==> src/rtl/game_flow_pkg.sv <==
// Shared types and helpers for the frame-level game flow scheduler.
// State encoding is visible on gameState, so values are fixed.
package game_flow_pkg;

  localparam int P_ROCKETS = 2;
  localparam int A_ROCKETS = 3;

  typedef enum logic [2:0] {
    IDLE = 3'd0,
    PLAY = 3'd1,
    HIT  = 3'd2,
    OVER = 3'd3,
    WIN  = 3'd4
  } game_state_t;

  function automatic logic [3:0] popcount(input logic [7:0] v);
    logic [3:0] n;
    n = '0;
    for (int i = 0; i < 8; i++) n = n + {3'b000, v[i]};
    return n;
  endfunction

endpackage

==> src/rtl/collision_sticky_latch.sv <==
// Sticky capture of per-pixel events plus the once-per-frame commit pulse.
// On commit the held bits become the pulse and the same cycle's events reload.
module collision_sticky_latch #(
  parameter int W = 2
) (
  input  logic         clk,
  input  logic         resetN,
  input  logic         capture,
  input  logic         commit,
  input  logic         clear,
  input  logic [W-1:0] events,
  output logic [W-1:0] held,
  output logic [W-1:0] pulse
);

  always_ff @(posedge clk or negedge resetN) begin
    if (!resetN) begin
      held  <= '0;
      pulse <= '0;
    end else if (clear) begin
      held  <= '0;
      pulse <= '0;
    end else begin
      pulse <= commit ? held : '0;
      if (commit)
        held <= events;
      else if (capture)
        held <= held | events;
    end
  end

endmodule

==> src/rtl/game_flow_scheduler.sv <==
// Frame-level game sequencer: commits collision stickies once per frame,
// runs the play/hit/over/win state machine and owns the lives counter.
module game_flow_scheduler
  import game_flow_pkg::*;
#(
  parameter int INIT_LIVES        = 3,
  parameter int HIT_FREEZE_FRAMES = 60,
  parameter int POINTS_PER_ALIEN  = 10
) (
  input  logic                 clk,
  input  logic                 resetN,
  input  logic                 startOfFrame,
  input  logic                 startGame,
  input  logic [P_ROCKETS-1:0] alienHit,
  input  logic                 playerHitByAlienPulse,
  input  logic [A_ROCKETS-1:0] playerHitByRocket,
  input  logic [P_ROCKETS-1:0] p_rocketsCollision,
  input  logic [A_ROCKETS-1:0] a_rocketsCollision,
  input  logic                 aliensReachedBorder,
  input  logic                 allAliensDead,
  output logic [P_ROCKETS-1:0] p_rocketKill,
  output logic [A_ROCKETS-1:0] a_rocketKill,
  output logic [P_ROCKETS-1:0] alienKill,
  output logic [7:0]           scoreAdd,
  output logic                 scoreValid,
  output logic [1:0]           lives,
  output logic [2:0]           gameState,
  output logic                 freeze
);

  localparam logic [1:0] LIVES_LOAD = 2'(INIT_LIVES);
  localparam logic [7:0] HIT_LOAD   = 8'(HIT_FREEZE_FRAMES);
  localparam logic [9:0] PTS        = 10'(POINTS_PER_ALIEN);

  game_state_t state;
  logic [7:0]  cnt;
  logic        border_s;
  logic        phit_s;

  logic                 play;
  logic                 commit;
  logic                 clear;
  logic                 phit_now;
  logic [9:0]           pts;
  logic [7:0]           score_sat;
  logic [P_ROCKETS-1:0] alien_held;
  logic [P_ROCKETS-1:0] p_held_unused;
  logic [A_ROCKETS-1:0] a_held_unused;

  assign play     = (state == PLAY);
  assign commit   = play && startOfFrame;
  assign phit_now = playerHitByAlienPulse || (|playerHitByRocket);
  assign clear    = ((state == IDLE || state == OVER || state == WIN)
                     && startGame)
                 || (state == HIT && startOfFrame && cnt <= 8'd1);

  assign pts       = 10'(popcount(8'(alien_held))) * PTS;
  assign score_sat = (pts > 10'd255) ? 8'hff : pts[7:0];
  assign gameState = state;

  collision_sticky_latch #(.W(P_ROCKETS)) u_alien (
    .clk     (clk),
    .resetN  (resetN),
    .capture (play),
    .commit  (commit),
    .clear   (clear),
    .events  (alienHit),
    .held    (alien_held),
    .pulse   (alienKill)
  );

  // A player rocket dies on a rocket-rocket hit or when it kills an alien.
  collision_sticky_latch #(.W(P_ROCKETS)) u_prkt (
    .clk     (clk),
    .resetN  (resetN),
    .capture (play),
    .commit  (commit),
    .clear   (clear),
    .events  (p_rocketsCollision | alienHit),
    .held    (p_held_unused),
    .pulse   (p_rocketKill)
  );

  collision_sticky_latch #(.W(A_ROCKETS)) u_arkt (
    .clk     (clk),
    .resetN  (resetN),
    .capture (play),
    .commit  (commit),
    .clear   (clear),
    .events  (a_rocketsCollision | playerHitByRocket),
    .held    (a_held_unused),
    .pulse   (a_rocketKill)
  );

  always_ff @(posedge clk or negedge resetN) begin
    if (!resetN) begin
      state      <= IDLE;
      lives      <= LIVES_LOAD;
      freeze     <= 1'b0;
      cnt        <= '0;
      border_s   <= 1'b0;
      phit_s     <= 1'b0;
      scoreAdd   <= '0;
      scoreValid <= 1'b0;
    end else begin
      scoreAdd   <= '0;
      scoreValid <= 1'b0;
      unique case (state)
        IDLE, OVER, WIN: begin
          freeze <= 1'b1;
          if (startGame) begin
            state    <= PLAY;
            lives    <= LIVES_LOAD;
            freeze   <= 1'b0;
            border_s <= 1'b0;
            phit_s   <= 1'b0;
          end
        end
        PLAY: begin
          if (startOfFrame) begin
            border_s   <= aliensReachedBorder;
            phit_s     <= phit_now;
            scoreAdd   <= score_sat;
            scoreValid <= (score_sat != 8'd0);
            if (border_s) begin
              state  <= OVER;
              lives  <= 2'd0;
              freeze <= 1'b1;
            end else if (phit_s) begin
              freeze <= 1'b1;
              if (lives <= 2'd1) begin
                lives <= 2'd0;
                state <= OVER;
              end else begin
                lives <= lives - 2'd1;
                state <= HIT;
                cnt   <= HIT_LOAD;
              end
            end else if (allAliensDead) begin
              state  <= WIN;
              freeze <= 1'b1;
            end
          end else begin
            border_s <= border_s | aliensReachedBorder;
            phit_s   <= phit_s | phit_now;
          end
        end
        HIT: begin
          freeze <= 1'b1;
          if (startOfFrame) begin
            if (cnt <= 8'd1) begin
              state    <= PLAY;
              freeze   <= 1'b0;
              border_s <= 1'b0;
              phit_s   <= 1'b0;
            end else begin
              cnt <= cnt - 8'd1;
            end
          end
        end
        default: begin
          state  <= IDLE;
          freeze <= 1'b1;
        end
      endcase
    end
  end

endmodule

==> config.mk <==
export PLATFORM = asap7
export DESIGN_NAME = game_flow_scheduler
export DESIGN_NICKNAME = d
export VERILOG_FILES = /design/src/rtl/game_flow_pkg.sv /design/src/rtl/collision_sticky_latch.sv /design/src/rtl/game_flow_scheduler.sv
export SDC_FILE = /design/constraint.sdc
export NUM_CORES = 1
export LEC_CHECK = 0
export BUFFER_PORTS_ARGS = -buffer_cell BUFx4_ASAP7_75t_R
export CAP_MARGIN = 20
export CORE_MARGIN = 1
export CORE_UTILIZATION = 50
export CORNER = BC
export CTS_CLUSTER_SIZE = 10
export DETAILED_ROUTE_END_ITERATION = 16
export PLACE_DENSITY = 0.77
export REMOVE_ABC_BUFFERS = 1
export SETUP_SLACK_MARGIN = 30.0
export SLEW_MARGIN = 0
export SYNTH_ARGS = -nofsm -noshare
export SYNTH_HDL_FRONTEND = slang
export SYNTH_HIERARCHICAL = 1
export SYNTH_MINIMUM_KEEP_SIZE = 0
export SYNTH_SLANG_ARGS = --single-unit
==> constraint.sdc <==
# times in ps, capacitances in fF
create_clock -name clk -period 200 [get_ports clk]
set_clock_uncertainty 15 [all_clocks]
set_input_delay 40 -clock clk [delete_from_list [all_inputs] [get_ports clk]]
set_output_delay 40 -clock clk [all_outputs]
set_load 0.5 [all_outputs]
# Word-level counts from Yosys, hierarchy flattened
# Index checks and enable logic that the tools add are counted.
[op_classes] n_lt_le_gt_ge=3 mul=1 n_mux=57 bitwise=7 eq_ne=14 n_reduce_logical=21 n_addsub=3
[op_table] cell="two-way mux 8 bit" n=9
[op_table] cell="two-way mux 3 bit" n=12
[op_table] cell="two-way mux 2 bit" n=15
[op_table] cell="case mux 8 bit (2 select lines)" n=1
[op_table] cell="two-way mux 1 bit" n=15
[op_table] cell="!= test 2 bit (second input constant)" n=7
[op_table] cell="case mux 1 bit (3 select lines)" n=3
[op_table] cell="case mux 3 bit (3 select lines)" n=1
[op_table] cell="greater-than comparator 6 x 8 -> 1 bit (second input constant)" n=1
[op_table] cell="less-or-equal comparator 8 x 1 -> 1 bit (second input constant)" n=1
[op_table] cell="AND reduction 4 bit" n=2
[op_table] cell="nonzero test 8 bit" n=1
[op_table] cell="subtractor 8 x 1 -> 8 bit (second input constant)" n=1
[op_table] cell="AND reduction 7 bit" n=1
[op_table] cell="== test 3 x 2 -> 1 bit (second input constant)" n=2
[op_table] cell="bitwise OR 2 bit" n=3
[op_table] cell="bitwise OR 3 bit" n=2
[op_table] cell="nonzero test 3 bit" n=2
[op_table] cell="OR reduction 3 bit" n=2
[op_table] cell="multiplier 2 x 3 -> 5 bit (second input constant)" n=1
[op_table] cell="AND reduction 5 bit" n=1
[op_table] cell="logical AND 1 bit" n=4
[op_table] cell="logical OR 1 bit" n=4
[op_table] cell="!= test 4 bit (second input constant)" n=1
[op_table] cell="12 further kinds" n=14
[totals] out_inout_bits=22 register_bits=39

# Longest topological paths before layout
# Gate-level depths: netlist of the first run.
[depth] word_depth=7 ltp_mapped=8 mapped_depth_nobuf=7

# By module
# The synthesis of the first run kept the hierarchy.
[by_module_without_submodules] mod="game_flow_scheduler" cells_per_inst=137 area_each_um2=18.254 instances=1 seq_area_each_um2=7.203
[by_module_without_submodules] mod="collision_sticky_latch at u_alien ..." cells_per_inst=16 area_each_um2=2.362 instances=2 seq_area_each_um2=1.516
[by_module_without_submodules] mod="collision_sticky_latch at u_arkt" cells_per_inst=25 area_each_um2=3.732 instances=1 seq_area_each_um2=2.274

# Worst setup path before layout of the first run
# No wires, ideal clock.
[synth_timing] path_type="reg-to-reg" from="register state[0], in the netlist gameState[0]" to="register u_arkt.held[0]" stages_incl_launch_ff=9 synth_period_minus_slack_ps=220.2 arrival_time_ps=190.3 setup_slack_ps=-20.2 setup_ps=14.9 path_cell_list="DFFASRHQNx1 -> BUFx6f -> INVx3 -> OR3x2 -> NOR2x1 -> NOR2x1 -> AND2x2 -> INVx1 -> AO32x1"
[synth_via] elab_chain_cells=6 word_cells_on_any_way=15
[synth_lines] element="from (decl)" line_no="game_flow_scheduler.sv:35" text="game_state_t state;"
[synth_lines] element="from (signal assigned)" line_no="game_flow_scheduler.sv:97" text="state <= IDLE;"
[synth_lines] element="from (signal assigned)" line_no="game_flow_scheduler.sv:112" text="state <= PLAY;"
[synth_lines] element="from (signal assigned)" line_no="game_flow_scheduler.sv:126" text="state <= OVER;"
[synth_lines] element="== test 3 x 2 -> 1 bit or logical NOT 3 bit (tied branches)" line_no="game_flow_scheduler.sv:53" text="assign clear = ((state == IDLE || state == OVER || state == WIN)"
[synth_lines] element="logical OR 1 bit (2 in a row)" line_no="game_flow_scheduler.sv:53"
[synth_lines] element="logical AND 1 bit" line_no="game_flow_scheduler.sv:54" text="&& startGame)"
[synth_lines] element="logical OR 1 bit *" line_no="game_flow_scheduler.sv:55" text="|| (state == HIT && startOfFrame && cnt <= 8'd1);"
[synth_lines] element="net clear" line_no="game_flow_scheduler.sv:42" text="logic clear;"
[synth_lines] element="nonzero test 3 bit (no source line) or two-way mux 3 bit (tied branches)"
[synth_lines] element="to (signal assigned)" line_no="collision_sticky_latch.sv:26" text="held <= events;"
[synth_lines] element="to (signal assigned)" line_no="collision_sticky_latch.sv:28" text="held <= held | events;"
[synth_lines] element="to (decl)" line_no="collision_sticky_latch.sv:12" text="output logic [W-1:0] held,"
# Mark *: on every way through the listed nets, which the timed path passes. The rest lies on a longest branch.
# A chain may end at the register's enable or synchronous reset.

# Final worst setup path of the first run
[layout_timing] from="register state[1], in the netlist gameState[1]" to="register u_alien.held[1]"
[layout_via] elab_chain_cells=6 word_cells_on_any_way=15
[layout_lines] element="== test 3 x 2 -> 1 bit or logical NOT 3 bit (tied branches)" line_no="game_flow_scheduler.sv:53"
[layout_lines] element="logical OR 1 bit (2 in a row)" line_no="game_flow_scheduler.sv:53"
[layout_lines] element="logical AND 1 bit" line_no="game_flow_scheduler.sv:54"
[layout_lines] element="logical OR 1 bit *" line_no="game_flow_scheduler.sv:55"
[layout_lines] element="net clear" line_no="game_flow_scheduler.sv:42"
[layout_lines] element="nonzero test 3 bit (no source line) or two-way mux 2 bit (tied branches)"
[layout_lines] element="to (signal assigned)" line_no="collision_sticky_latch.sv:26"
[layout_lines] element="to (signal assigned)" line_no="collision_sticky_latch.sv:28"
[layout_lines] element="to (decl)" line_no="collision_sticky_latch.sv:12"
# Marked as above.

==> summary.md, run 1 <==
| Metric | Value |
|---|---|
| Netlist cell types | `32` |
| DR vias | `roughly 2100` |
| Synth warn | `35` |
| Layout cell share with drive strength beyond 1 | `0.442` |
| Share of the synthesized area in the top cell type | `0.468` |
| RSZ-0062 raised after global routing | `yes` |
| Worst EP required | `~220 ps` |
| Synth-to-layout area growth | `41.8%` |
| GRT overflow | `0` |
| H-tree depth | `2` |
| Setup ws final | `-7.93 ps` |
| Most frequent cells after synthesis | `DFFASRHQNx1, INVx1, AND3x1, NOR2x1` |
| Vias per cell | `between 6 and 7` |
| Area leader, netlist | `DFFASRHQNx1` |
| Die Width | `between 9 and 10 um` |
| Final wirelength | `557 um` |
| Maximum clock frequency | `4.81 GHz` |
| Placer Congestion | `between 0.5 and 0.6` |
| Clk slew on worst S/H paths | `roughly 23 ps` |
| Top FF cell, synth | `DFFASRHQNx1` |
| Main area contributors after synthesis | `DFFASRHQNx1, AND3x1, INVx1, AO32x1, OA21x2` |
| TNS Setup | `-83.6 ps` |
| Initial DRT Pass Iterations | `3` |
| Slew headroom | `0.784` |
| TritonCTS clock tree | `done` |
| Sequential share of the synthesized area | `0.468` |
| Crit path capture type | `flip-flop` |
| DRC errors left | `0` |
| Failing checks | `negative setup slack` |
| Antenna viol nets, final | `0` |
| Leakage power | `21.5 nW` |
| Max Buffers Root-to-Sink | `2` |
| Starting DRC count in detailed routing | `34` |
| Pwr Density | `approximately 42000 nW/um2` |
| Min cycle time layout | `208 ps` |
| Vias in the first global route | `2125` |
| # diodes | `0` |
| Mapped Cells | `194` |
| Cell Rows | `26` |
| Hold WC Path Type | `in -> reg` |
| Seq cells post-synth | `33` |
| Final setup violation count | `21` |
| Detail Placement HPWL | `around 390 um` |
| Fraction of registers with async set/reset | `1.00` |
| Hold Worst Slack | `between 4 and 5 ps` |
| Die Height | `~9.3 um` |
| Critical Path AT | `about 230 ps` |
| Total Routing Usage GR | `0.0812` |
| First-pass GRT wire length | `between 900 and 1000 um` |
| Clk root buf | `BUFx2` |
| Clock sink total | `33` |
| Die area | `roughly 87 um2` |
| Starting Density | `0.526` |
| Io pins | `39` |
| Actual slew at the worst max-slew pin | `between 60 and 70 ps` |
| MaxCap Viol Count | `0` |
| Placeable Area | `around 51 um2` |
| Final count of hold timing violations | `0` |
| WS Path Type | `reg -> reg` |
| Cell Area, Synth | `~27 um2` |
| Layout Nets | `317` |
| Routed len/inst | `1.58 um` |
| Max FO, Critical Path | `6` |
| Mean post-synth cell area | `~0.14 um2` |
| Crit path launch type | `flip-flop` |
| Top-count cell post-synth | `DFFASRHQNx1` |
| Port bufs | `34` |
| Slew Viols, Final | `0` |
| Skew-Pair Late Insertion Delay | `38 ps` |
| Fin crit share | `1.04` |
| Largest net degree at the start of global routing | `34` |
| VDD IR max | `0.00938 V` |
| Status | `complete, but fails checks` |
| CTS Buf Count | `5` |
-- cell families (layout without fill, tap and decap cells) --
family / after synthesis / in the layout / synth area share
simple gates: 64 / 65 / 0.219
buf+inv: 48 / 122 / 0.106
compound gates: 43 / 43 / 0.192
flops: 33 / 33 / 0.468
other cells: 5 / 37 / 0.00819
xor+xnor: 1 / 1 / 0.00600
-- metal layers --
layer  wire [um]  vias to the layer above  GRT usage
M7             0                        -          0
M4            60                       32     0.0239
M2           165                     1121      0.156
M6             0                        0          0
M3           307                      160      0.183
M1             -                      825          -
M5            24                        0     0.0294
-- layout make-up --
| cell class | count | area [um2] |
|---|---|---|
| Clock buffer | 8 | 0.904 |
| Sequential cell | 33 | 12.5 |
| Timing Repair Buffer | 78 | 7.98 |
| Multi-Input combinational cell | 109 | 11.6 |
| Fill cell | 262 | 12.9 |
| Inverter | 36 | 1.74 |
| Tie cell | 37 | 1.62 |
| Tap cell | 52 | 1.52 |
-- repair_timing --
| item | 4_1_cts | 5_1_grt |
|---|---|---|
| gates resized for setup | 30 | 5 |
| pin swaps | 14 | 6 |
| setup endpoints to repair | 38 | 38 |
| hold buffers | 1 | 0 |
| cloned | 2 | 0 |
| endpoints found under the hold margin | 31 | 0 |
| setup buffers | 12 | 3 |
-- where the power goes --
part / internal [mW] / total [mW] / switching (mW)
combinational: 0.548 / 0.989 / 0.442
sequential: 0.363 / 0.423 / 0.0599
clock: 0.107 / 0.191 / 0.0839
-- critical path: stages, from the launching register on --
cell,delay [ps]
DFFASRHQNx1,59
AND2x4,22
AO32x1,21
AO21x2,20
NOR2x1,12
AND2x4,21
NOR2x1,10
AO32x1,23
-- cells in the final DEF, fill, tap and decap left out, drive strengths merged --
master     Yosys  routed
OR4            4       4
AOI22          2       2
OR5            2       2
TIELO          1       4
AO21           7       7
AND3          18      18
INV           36      36
TIEHI          4      33
AND5           1       1
AO22           2       2
OAI21          1       1
DFFASRHQN     33      33
OA21           9       9
BUF           12      86
AO211          2       2
OR2            8       8
OR3            6       6
XOR2           1       1
AOI21          2       2
NAND2          7       7
OA211          5       5
OAI22          4       4
AND2           6       7
AND4           2       2
NOR2          10      10
AO32           9       9
-- worst paths after layout --
check,depth (start not counted),to,slack [ps],from
setup / recovery,7,u_alien/held[1]$_DFFE_PN0P_,-8,gameState[1]$_DFFE_PN0P_
hold / removal,2,border_s$_DFFE_PN0P_,4,aliensReachedBorder
setup reg to reg,7,u_alien/held[1]$_DFFE_PN0P_,-8,gameState[1]$_DFFE_PN0P_
hold reg to reg,1,cnt[7]$_DFFE_PN0P_,25,cnt[7]$_DFFE_PN0P_
max in group asynchronous,2,lives[1]$_DFFE_PN1P_,133,resetN
min in group asynchronous,2,gameState[2]$_DFFE_PN0P_,7,resetN
-- sequential cells by signal, summed over array words and instances (netlist names), 3 cells and up --
register / flops
cnt: 8
gameState: 3
u_arkt/held: 3
u_arkt/pulse: 3
-- per-stage QoR --
stage | instances | worst slack (ps) | util | power (mW) | area (um2)
floorplan | 214 | -41.0 | - | 0.976 | 26.9
global placement | 327 | -13.7 | 0.675 | 1.24 | 34.3
detailed placement | 327 | -16.2 | 0.675 | 1.25 | 34.3
CTS | 350 | -6.25 | 0.737 | 1.57 | 37.4
global route | 353 | -10.7 | 0.745 | 1.65 | 37.9
finish | 353 | -7.93 | 0.745 | 1.60 | 37.9
No activity file was read; power rests on OpenSTA's default activity.
==> run 2: changes to the inputs <==
--- a/config.mk
+++ b/config.mk
@@ -8,16 +8,14 @@
 export BUFFER_PORTS_ARGS = -buffer_cell BUFx4_ASAP7_75t_R
 export CAP_MARGIN = 20
 export CORE_MARGIN = 1
-export CORE_UTILIZATION = 50
+export CORE_UTILIZATION = 51
 export CORNER = BC
 export CTS_CLUSTER_SIZE = 10
 export DETAILED_ROUTE_END_ITERATION = 16
-export PLACE_DENSITY = 0.77
+export PLACE_DENSITY = 0.78
 export REMOVE_ABC_BUFFERS = 1
 export SETUP_SLACK_MARGIN = 30.0
 export SLEW_MARGIN = 0
 export SYNTH_ARGS = -nofsm -noshare
 export SYNTH_HDL_FRONTEND = slang
-export SYNTH_HIERARCHICAL = 1
-export SYNTH_MINIMUM_KEEP_SIZE = 0
 export SYNTH_SLANG_ARGS = --single-unit
==> summary.md, run 2 <==
| Metric | Value |
|---|---|
| Clock power share | `0.094 (-0.025)` |
| Actual slew at the worst max-slew pin | `64.6 ps (-4.36 ps)` |
| Setup ws final | `-4.47 ps (+3.46 ps)` |
| Largest net degree at the start of global routing | `34 (unchanged)` |
| Most frequent cells after synthesis | `DFFASRHQNx1, INVx1, OA21x2, NOR2x1` |
| Vias per cell | `6.24 (+3.0%)` |
| Sequential share of the synthesized area | `0.452 (-0.0168)` |
| DR vias | `2240 (+4.8%)` |
| Final setup violation count | `5 (-76%)` |
| Hold WC Path Type | `in -> async` |
| Critical Path AT | `215 ps (-11 ps)` |
| Switching power share of the total | `0.379 (+0.0142)` |
| Most flops, register | `cnt` |
| Crit path launch type | `flip-flop` |
| Detail Placement HPWL | `392 um (-0.58%)` |
| Hold Worst Slack | `4.09 ps (-0.0372 ps)` |
| Worst R2R Path Depth | `6 (-1)` |
| MaxCap Viol Count | `0 (unchanged)` |
| Reg2reg setup slack | `-4 ps (+3 ps)` |
| Fraction of registers with async set/reset | `1.00 (unchanged)` |
| Io pins | `39 (unchanged)` |
| Failing checks | `negative setup slack` |
| Clk slew on worst S/H paths | `25 ps (+3 ps)` |
| Total Routing Usage GR | `0.0854 (+0.00418)` |
| Routed len/inst | `1.62 um (+2.6%)` |
| M2 wire length | `201 um (+22%)` |
| Initial DRT Pass Iterations | `3 (unchanged)` |
| VDD IR max | `0.00841 V (-10%)` |
| Layout cell share with drive strength beyond 1 | `0.485 (+0.0434)` |
| Clock sink total | `33 (unchanged)` |
| Die Width | `9.37 um (+0.67%)` |
| Mapped Cells | `197 (+1.5%)` |
| Xor/xnor cell area share of the yosys netlist | `0.00579 (-0.000215)` |
| Clk root buf | `BUFx2` |
| Pwr Density | `42100 nW/um2 (-0.67%)` |
| Cell Rows | `27 (+3.8%)` |
| GRT overflow | `0 (unchanged)` |
| Placement Setup Slack | `-12.1 ps (+4.09 ps)` |
| Worst EP required | `211 ps (-8 ps)` |
| Fin crit share | `1.02 (-0.0173)` |
| Max Buffers Root-to-Sink | `2 (unchanged)` |
| Capturing point of the worst reg2reg path | `gameState[1]$_DFFE_PN0P_` |
| Netlist cell types | `34 (+6.3%)` |
| DP Area | `34.5 um2 (+0.72%)` |
| Simple-Gate Fraction of Synth Area | `0.205 (-0.0142)` |
| Crit path capture type | `flip-flop` |
| Status | `complete, but fails checks` |
| Top FF cell, synth | `DFFASRHQNx1` |
| DRC errors left | `0 (unchanged)` |
| Placeable Area | `53.5 um2 (+5.4%)` |
| Leakage power | `21.6 nW (+0.49%)` |
| TritonCTS clock tree | `done` |
| Starting DRC count in detailed routing | `38 (+12%)` |
| Combinational share of power | `0.635 (+0.018)` |
| Die Height | `9.37 um (+0.67%)` |
| Slew Viols, Final | `0 (unchanged)` |
| Final count of hold timing violations | `0 (unchanged)` |
| Post-route cell area | `39.2 um2 (+3.6%)` |
| Cell Area, Synth | `27.7 um2 (+3.7%)` |
| Mean post-synth cell area | `0.141 um2 (+2.1%)` |
| Flop pwr share | `0.271 (+0.007)` |
| H-tree depth | `2 (unchanged)` |
| Die area | `87.8 um2 (+1.3%)` |
| Starting Density | `0.517 (-0.00841)` |
| Placer Congestion | `0.526 (+2.1%)` |
| Max FO, Critical Path | `4 (-2)` |
| Share of the synthesized area in the top cell type | `0.452 (-0.0168)` |
| WL M4 | `62 um (+3.3%)` |
| Vias in the first global route | `2082 (-2.0%)` |
| RSZ-0062 raised after global routing | `yes` |
| First-pass GRT wire length | `961 um (+5.0%)` |
| Top-count cell post-synth | `DFFASRHQNx1` |
| Synth warn | `1 (-97%)` |
| Total power draw | `1.65 mW (+2.9%)` |
| WS Path Type | `reg -> reg` |
| Synth-to-layout area growth | `41.6% (about the same)` |
| Seq cells post-synth | `33 (unchanged)` |
| Maximum clock frequency | `4.89 GHz (+1.7%)` |
| Antenna viol nets, final | `0 (unchanged)` |
| Reg-to-Reg Start | `cnt[1]$_DFFE_PN0P_` |
| Compound-cell area share of the yosys netlist | `0.227 (+0.0352)` |
| DR WL M3 | `300 um (-2.3%)` |
| Adder-Cell Fraction of Synth Area | `0 (unchanged)` |
| Cell-internal power | `1.02 mW (+0.63%)` |
| Min cycle time layout | `204 ps (-3.46 ps)` |
| Main area contributors after synthesis | `DFFASRHQNx1, OA21x2, NOR2x1, INVx1, AND2x2` |
| Area leader, netlist | `DFFASRHQNx1` |
| NetSw | `0.626 mW (+6.9%)` |
| Most frequent cells in the layout | `DFFASRHQNx1, TIEHIx1, BUFx3, BUFx4, INVx1` |
| # diodes | `0 (unchanged)` |
| Final wirelength | `581 um (+4.3%)` |
| Largest family of logic cells by synthesized area | `compound AO/OA/AOI/OAI gates` |
| Port bufs | `34 (unchanged)` |
| Max reg flops | `8 (unchanged)` |
| CTS Buf Count | `5 (unchanged)` |
| Slew headroom | `0.798 (+0.0136)` |
| TNS Setup | `-12.4 ps (+71.2 ps)` |
| Layout Nets | `321 (+1.3%)` |
| Skew-Pair Late Insertion Delay | `39 ps (about the same)` |
run 2: changes by cell type after synthesis, moves of 3 or more:
cell     previous run  this run
AOI21x1             2         5
OR3x1               4         1
NOR2x1             10        15
AND3x1             18        10
TIEHIx1             4         1
OAI21x1             1         4
AO221x1             0         3
OR2x2               8         2
INVx1              32        27
AND2x2              5        10
AO32x1              9         3
OAI22x1             4         0
OA21x2              9        20
run 2: power by group through the flow:
stage / logic, mW / clock network (mW) / registers, mW
after CTS: 0.975 / 0.155 / 0.443
after global placement: 0.786 / 0 / 0.450
final: 1.05 / 0.156 / 0.447
after floorplan: 0.533 / 0 / 0.464
after global routing: 1.09 / 0.163 / 0.452
after detailed placement: 0.793 / 0 / 0.453
run 2: kinds of logic after synthesis:
kind of cell              after synthesis
xor gates and xnor gates                1
DFF                                    33
and+or+nand+nor                        59
AOI/OAI and AO/OA                      56
other                                   2
buffers and inverters                  46
run 2: worst max path at each step:
| stage | slack, ps | start | to |
|---|---|---|---|
| global route | -9 | cnt[1]$_DFFE_PN0P_ | gameState[1]$_DFFE_PN0P_ |
| detailed placement | -12 | cnt[4]$_DFFE_PN0P_ | cnt[0]$_DFFE_PN0P_ |
| CTS | -3 | cnt[1]$_DFFE_PN0P_ | gameState[1]$_DFFE_PN0P_ |
| floorplan | -51 | gameState[0]$_DFFE_PN0P_ | cnt[2]$_DFFE_PN0P_ |
| finish | -4 | cnt[1]$_DFFE_PN0P_ | gameState[1]$_DFFE_PN0P_ |
| global placement | -11 | cnt[4]$_DFFE_PN0P_ | cnt[6]$_DFFE_PN0P_ |
run 2: cell type report:
class	instances	area, um2
clock buffers	6	0.539
clock inverters	2	0.160
fillers	262	14.3
inverters	30	1.43
multi-input cells	117	12.9
flip-flops and latches	33	12.5
well taps	54	1.57
tie cells	37	1.62
repair buffers	80	8.46
run 2: repair_timing:
action / in CTS / in global routing
setup buffers: 18 / 6
endpoints found under the setup margin: 35 / 39
hold buffers: 1 / 1
pin swaps: 33 / 12
hold endpoints to repair: 31 / 1
cloned: 1 / 0
gates resized for setup: 33 / 11
run 2: critical path: stages (launching register included):
cell         delay [ps]
DFFASRHQNx1          49
AND5x2               34
NAND3x1               9
BUFx3                16
AO221x2              30
OR4x1                29
OAI21x1               7
run 2: per-layer routing:
layer	track usage	part of all wire	up-vias
M7	0	0	-
M6	0	0	0
M5	0.0240	0.028	0
M4	0.0328	0.11	21
M3	0.177	0.52	152
M2	0.182	0.35	1229
M1	-	-	838
run 2: stage by stage:
step           std cells  utilization
2_1_floorplan        216            -
3_3_place_gp         324        0.645
3_5_place_dp         324        0.645
4_1_cts              352        0.713
5_1_grt              359        0.733
6_report             359        0.733
==> run 3: changes to the inputs <==
--- a/config.mk
+++ b/config.mk
@@ -8,11 +8,12 @@
 export BUFFER_PORTS_ARGS = -buffer_cell BUFx4_ASAP7_75t_R
 export CAP_MARGIN = 20
 export CORE_MARGIN = 1
-export CORE_UTILIZATION = 51
+export CORE_UTILIZATION = 48
 export CORNER = BC
 export CTS_CLUSTER_SIZE = 10
 export DETAILED_ROUTE_END_ITERATION = 16
-export PLACE_DENSITY = 0.78
+export PLACE_DENSITY = 0.74
+export RECOVER_POWER = 25
 export REMOVE_ABC_BUFFERS = 1
 export SETUP_SLACK_MARGIN = 30.0
 export SLEW_MARGIN = 0
==> summary.md, run 3 (synthesis gave the netlist of run 2 again) <==
| Metric | Value |
|---|---|
| Max incr delay on CP | `61 ps (+12 ps)` |
| Die Height | `9.60 um (+2.4%)` |
| Status | `complete, but fails checks` |
| Antenna viol nets, final | `0 (unchanged)` |
| Slew headroom | `0.645 (-0.153)` |
| Crit path capture type | `flip-flop` |
| Layout cell share with drive strength beyond 1 | `0.464 (-0.0214)` |
| VDD IR max | `0.0107 V (+28%)` |
| Skew-Pair Late Insertion Delay | `39 ps (about the same)` |
| Die area | `92.1 um2 (+4.9%)` |
| Fin crit share | `1.02 (+0.00117)` |
| Crit path max-delay family | `compound AO/OA/AOI/OAI gates` |
| Final setup violation count | `8 (+3)` |
| MaxCap Viol Count | `0 (unchanged)` |
| Fillers | `279 (+6.5%)` |
| Starting DRC count in detailed routing | `33 (-13%)` |
| Starting Density | `0.503 (-0.0148)` |
| Leakage power | `21.6 nW (+0.12%)` |
| Critical Path AT | `224 ps (+9 ps)` |
| Slew Viols, Final | `0 (unchanged)` |
| Final count of hold timing violations | `0 (unchanged)` |
| Max FO, Critical Path | `7 (+3)` |
| Crit path launch type | `flip-flop` |
| Port bufs | `34 (unchanged)` |
| Max Buffers Root-to-Sink | `2 (unchanged)` |
| TritonCTS clock tree | `done` |
| Clk root buf | `BUFx2` |
| Initial DRT Pass Iterations | `4 (+1)` |
| Worst path bufs/invs | `1 (unchanged)` |
| DR vias | `2112 (-5.7%)` |
| Most flops, register | `cnt` |
| Clk slew on worst S/H paths | `26 ps (about the same)` |
| Largest net degree at the start of global routing | `34 (unchanged)` |
| GRT overflow | `0 (unchanged)` |
| CTS Buf Count | `5 (unchanged)` |
| CP cell instances | `BUFx6f, OR3x2, OA21x2, OA211x2, AO21x1` |
| Worst EP required | `219 ps (+8 ps)` |
| Io pins | `39 (unchanged)` |
| First-pass GRT wire length | `874 um (-9.1%)` |
| Final cell count without fillers | `358 (-0.28%)` |
| Min cycle time layout | `205 ps (+0.234 ps)` |
| Total Routing Usage GR | `0.0740 (-0.0114)` |
| Hold WC Path Type | `in -> async` |
| Placeable Area | `55.1 um2 (+2.9%)` |
| Failing checks | `negative setup slack` |
| Most frequent cells in the layout | `DFFASRHQNx1, TIEHIx1, BUFx3, BUFx4, INVx1` |
| # diodes | `0 (unchanged)` |
| Crit path max-delay cell type | `DFFASRHQNx1` |
| Actual slew at the worst max-slew pin | `114 ps (+48.9 ps)` |
| Total power draw | `1.59 mW (-3.6%)` |
| Placer Congestion | `0.551 (+4.7%)` |
| H-tree depth | `2 (unchanged)` |
| Vias in the first global route | `1987 (-4.6%)` |
| Die Width | `9.60 um (+2.4%)` |
| Pwr Density | `41100 nW/um2 (-2.3%)` |
| # placed instances | `326 (+0.62%)` |
| Synth-to-layout area growth | `39.7%` |
| Clock sink total | `33 (unchanged)` |
| DRC errors left | `0 (unchanged)` |
| RSZ-0062 raised after global routing | `yes` |
| Maximum clock frequency | `4.89 GHz (-0.11%)` |
| WS Path Type | `reg -> reg` |
| Max reg flops | `8 (unchanged)` |
| Layout Nets | `320 (-0.31%)` |
| Detail Placement HPWL | `374 um (-4.6%)` |
| Vias per cell | `5.90 (-5.5%)` |
| Cell Rows | `27 (unchanged)` |
| Final wirelength | `527 um (-9.3%)` |
| Routed len/inst | `1.47 um (-9.0%)` |
| Setup ws final | `-4.71 ps (-0.234 ps)` |
[run 3: cell types whose count changed in the layout (fill, tap and decap cells not counted), moves of 2 or more]
cell / previous run / this run
NOR2x1: 11 / 15
NOR2x2: 4 / 0
BUFx3: 30 / 32
BUFx6f: 17 / 13
BUFx2: 7 / 9
[run 3: power breakdown]
| group | switching [mW] | internal [mW] | leakage (nW) |
|---|---|---|---|
| Combinational | 0.430 | 0.584 | 17.5 |
| Sequential | 0.0796 | 0.358 | 3.70 |
| Clock | 0.0951 | 0.0437 | 0.397 |
| Total | 0.605 | 0.985 | 21.6 |
[run 3: what timing repair did]
action                                  in CTS  in global routing
endpoints found under the setup margin      38                 34
hold buffers                                 2                  0
cloned                                       0                  2
setup buffers                               13                  7
pin swaps                                   15                 14
resized for setup                           24                 13
hold endpoints to repair                    32                  0
[run 3: path summary, 6_finish.rpt]
kind	startpoint	end	slack [ps]	depth (start not counted)
setup reg to reg	gameState[0]$_DFFE_PN0P_	cnt[0]$_DFFE_PN0P_	-5	5
setup / recovery	gameState[0]$_DFFE_PN0P_	cnt[0]$_DFFE_PN0P_	-5	5
hold / removal	resetN	scoreAdd[4]$_DFF_PN0_	7	2
hold reg to reg	u_prkt.held[1]$_DFFE_PN0P_	u_prkt.pulse[1]$_DFF_PN0_	25	1
min in group clk	aliensReachedBorder	border_s$_DFFE_PN0P_	13	3
max in group asynchronous	resetN	lives[0]$_DFFE_PN1P_	107	2
[run 3: cell type report]
| class | count | area, um2 | share of cell area |
|---|---|---|---|
| clock buffers | 5 | 0.365 | 0.00942 |
| clock inverters | 3 | 0.248 | 0.00641 |
| inverters | 30 | 1.44 | 0.0373 |
| multi-input cells | 116 | 12.6 | 0.325 |
| flip-flops and latches | 33 | 12.5 | 0.323 |
| well taps | 54 | 1.57 | 0.0407 |
| tie cells | 37 | 1.62 | 0.0418 |
| repair buffers | 80 | 8.35 | 0.216 |
[run 3: metrics by stage]
stage	util	instance area [um2]	worst slack (ps)	TNS (ps)	hold slack, ps
after floorplan	-	27.7	-51.5	-470	-0.792
after global placement	0.632	34.8	-8.22	-67.3	26.1
after CTS	0.682	37.6	-2.43	-12.6	5.58
after global routing	0.702	38.7	-6.89	-72.2	10.4
final	0.702	38.7	-4.71	-20.5	7.45
after detailed placement	0.632	34.8	-10.3	-99.1	26.2
[run 3: per-layer routing]
| metal | vias to the layer above | GRT usage | routed length [um] |
|---|---|---|---|
| M1 | 834 | - | - |
| M2 | 1120 | 0.166 | 199 |
| M3 | 140 | 0.145 | 257 |
| M4 | 18 | 0.0310 | 57 |
| M5 | 0 | 0.0200 | 13 |
| M6 | 0 | 0 | 0 |
| M7 | - | 0 | 0 |
[run 3: worst register-to-register path: cells and delay by family, from the launching register on]
family                 cells  stage delay [ps]
AOI/OAI and AO/OA          3               69
buffers and inverters      1               23
DFF                        1               61
and+or+nand+nor            1               32
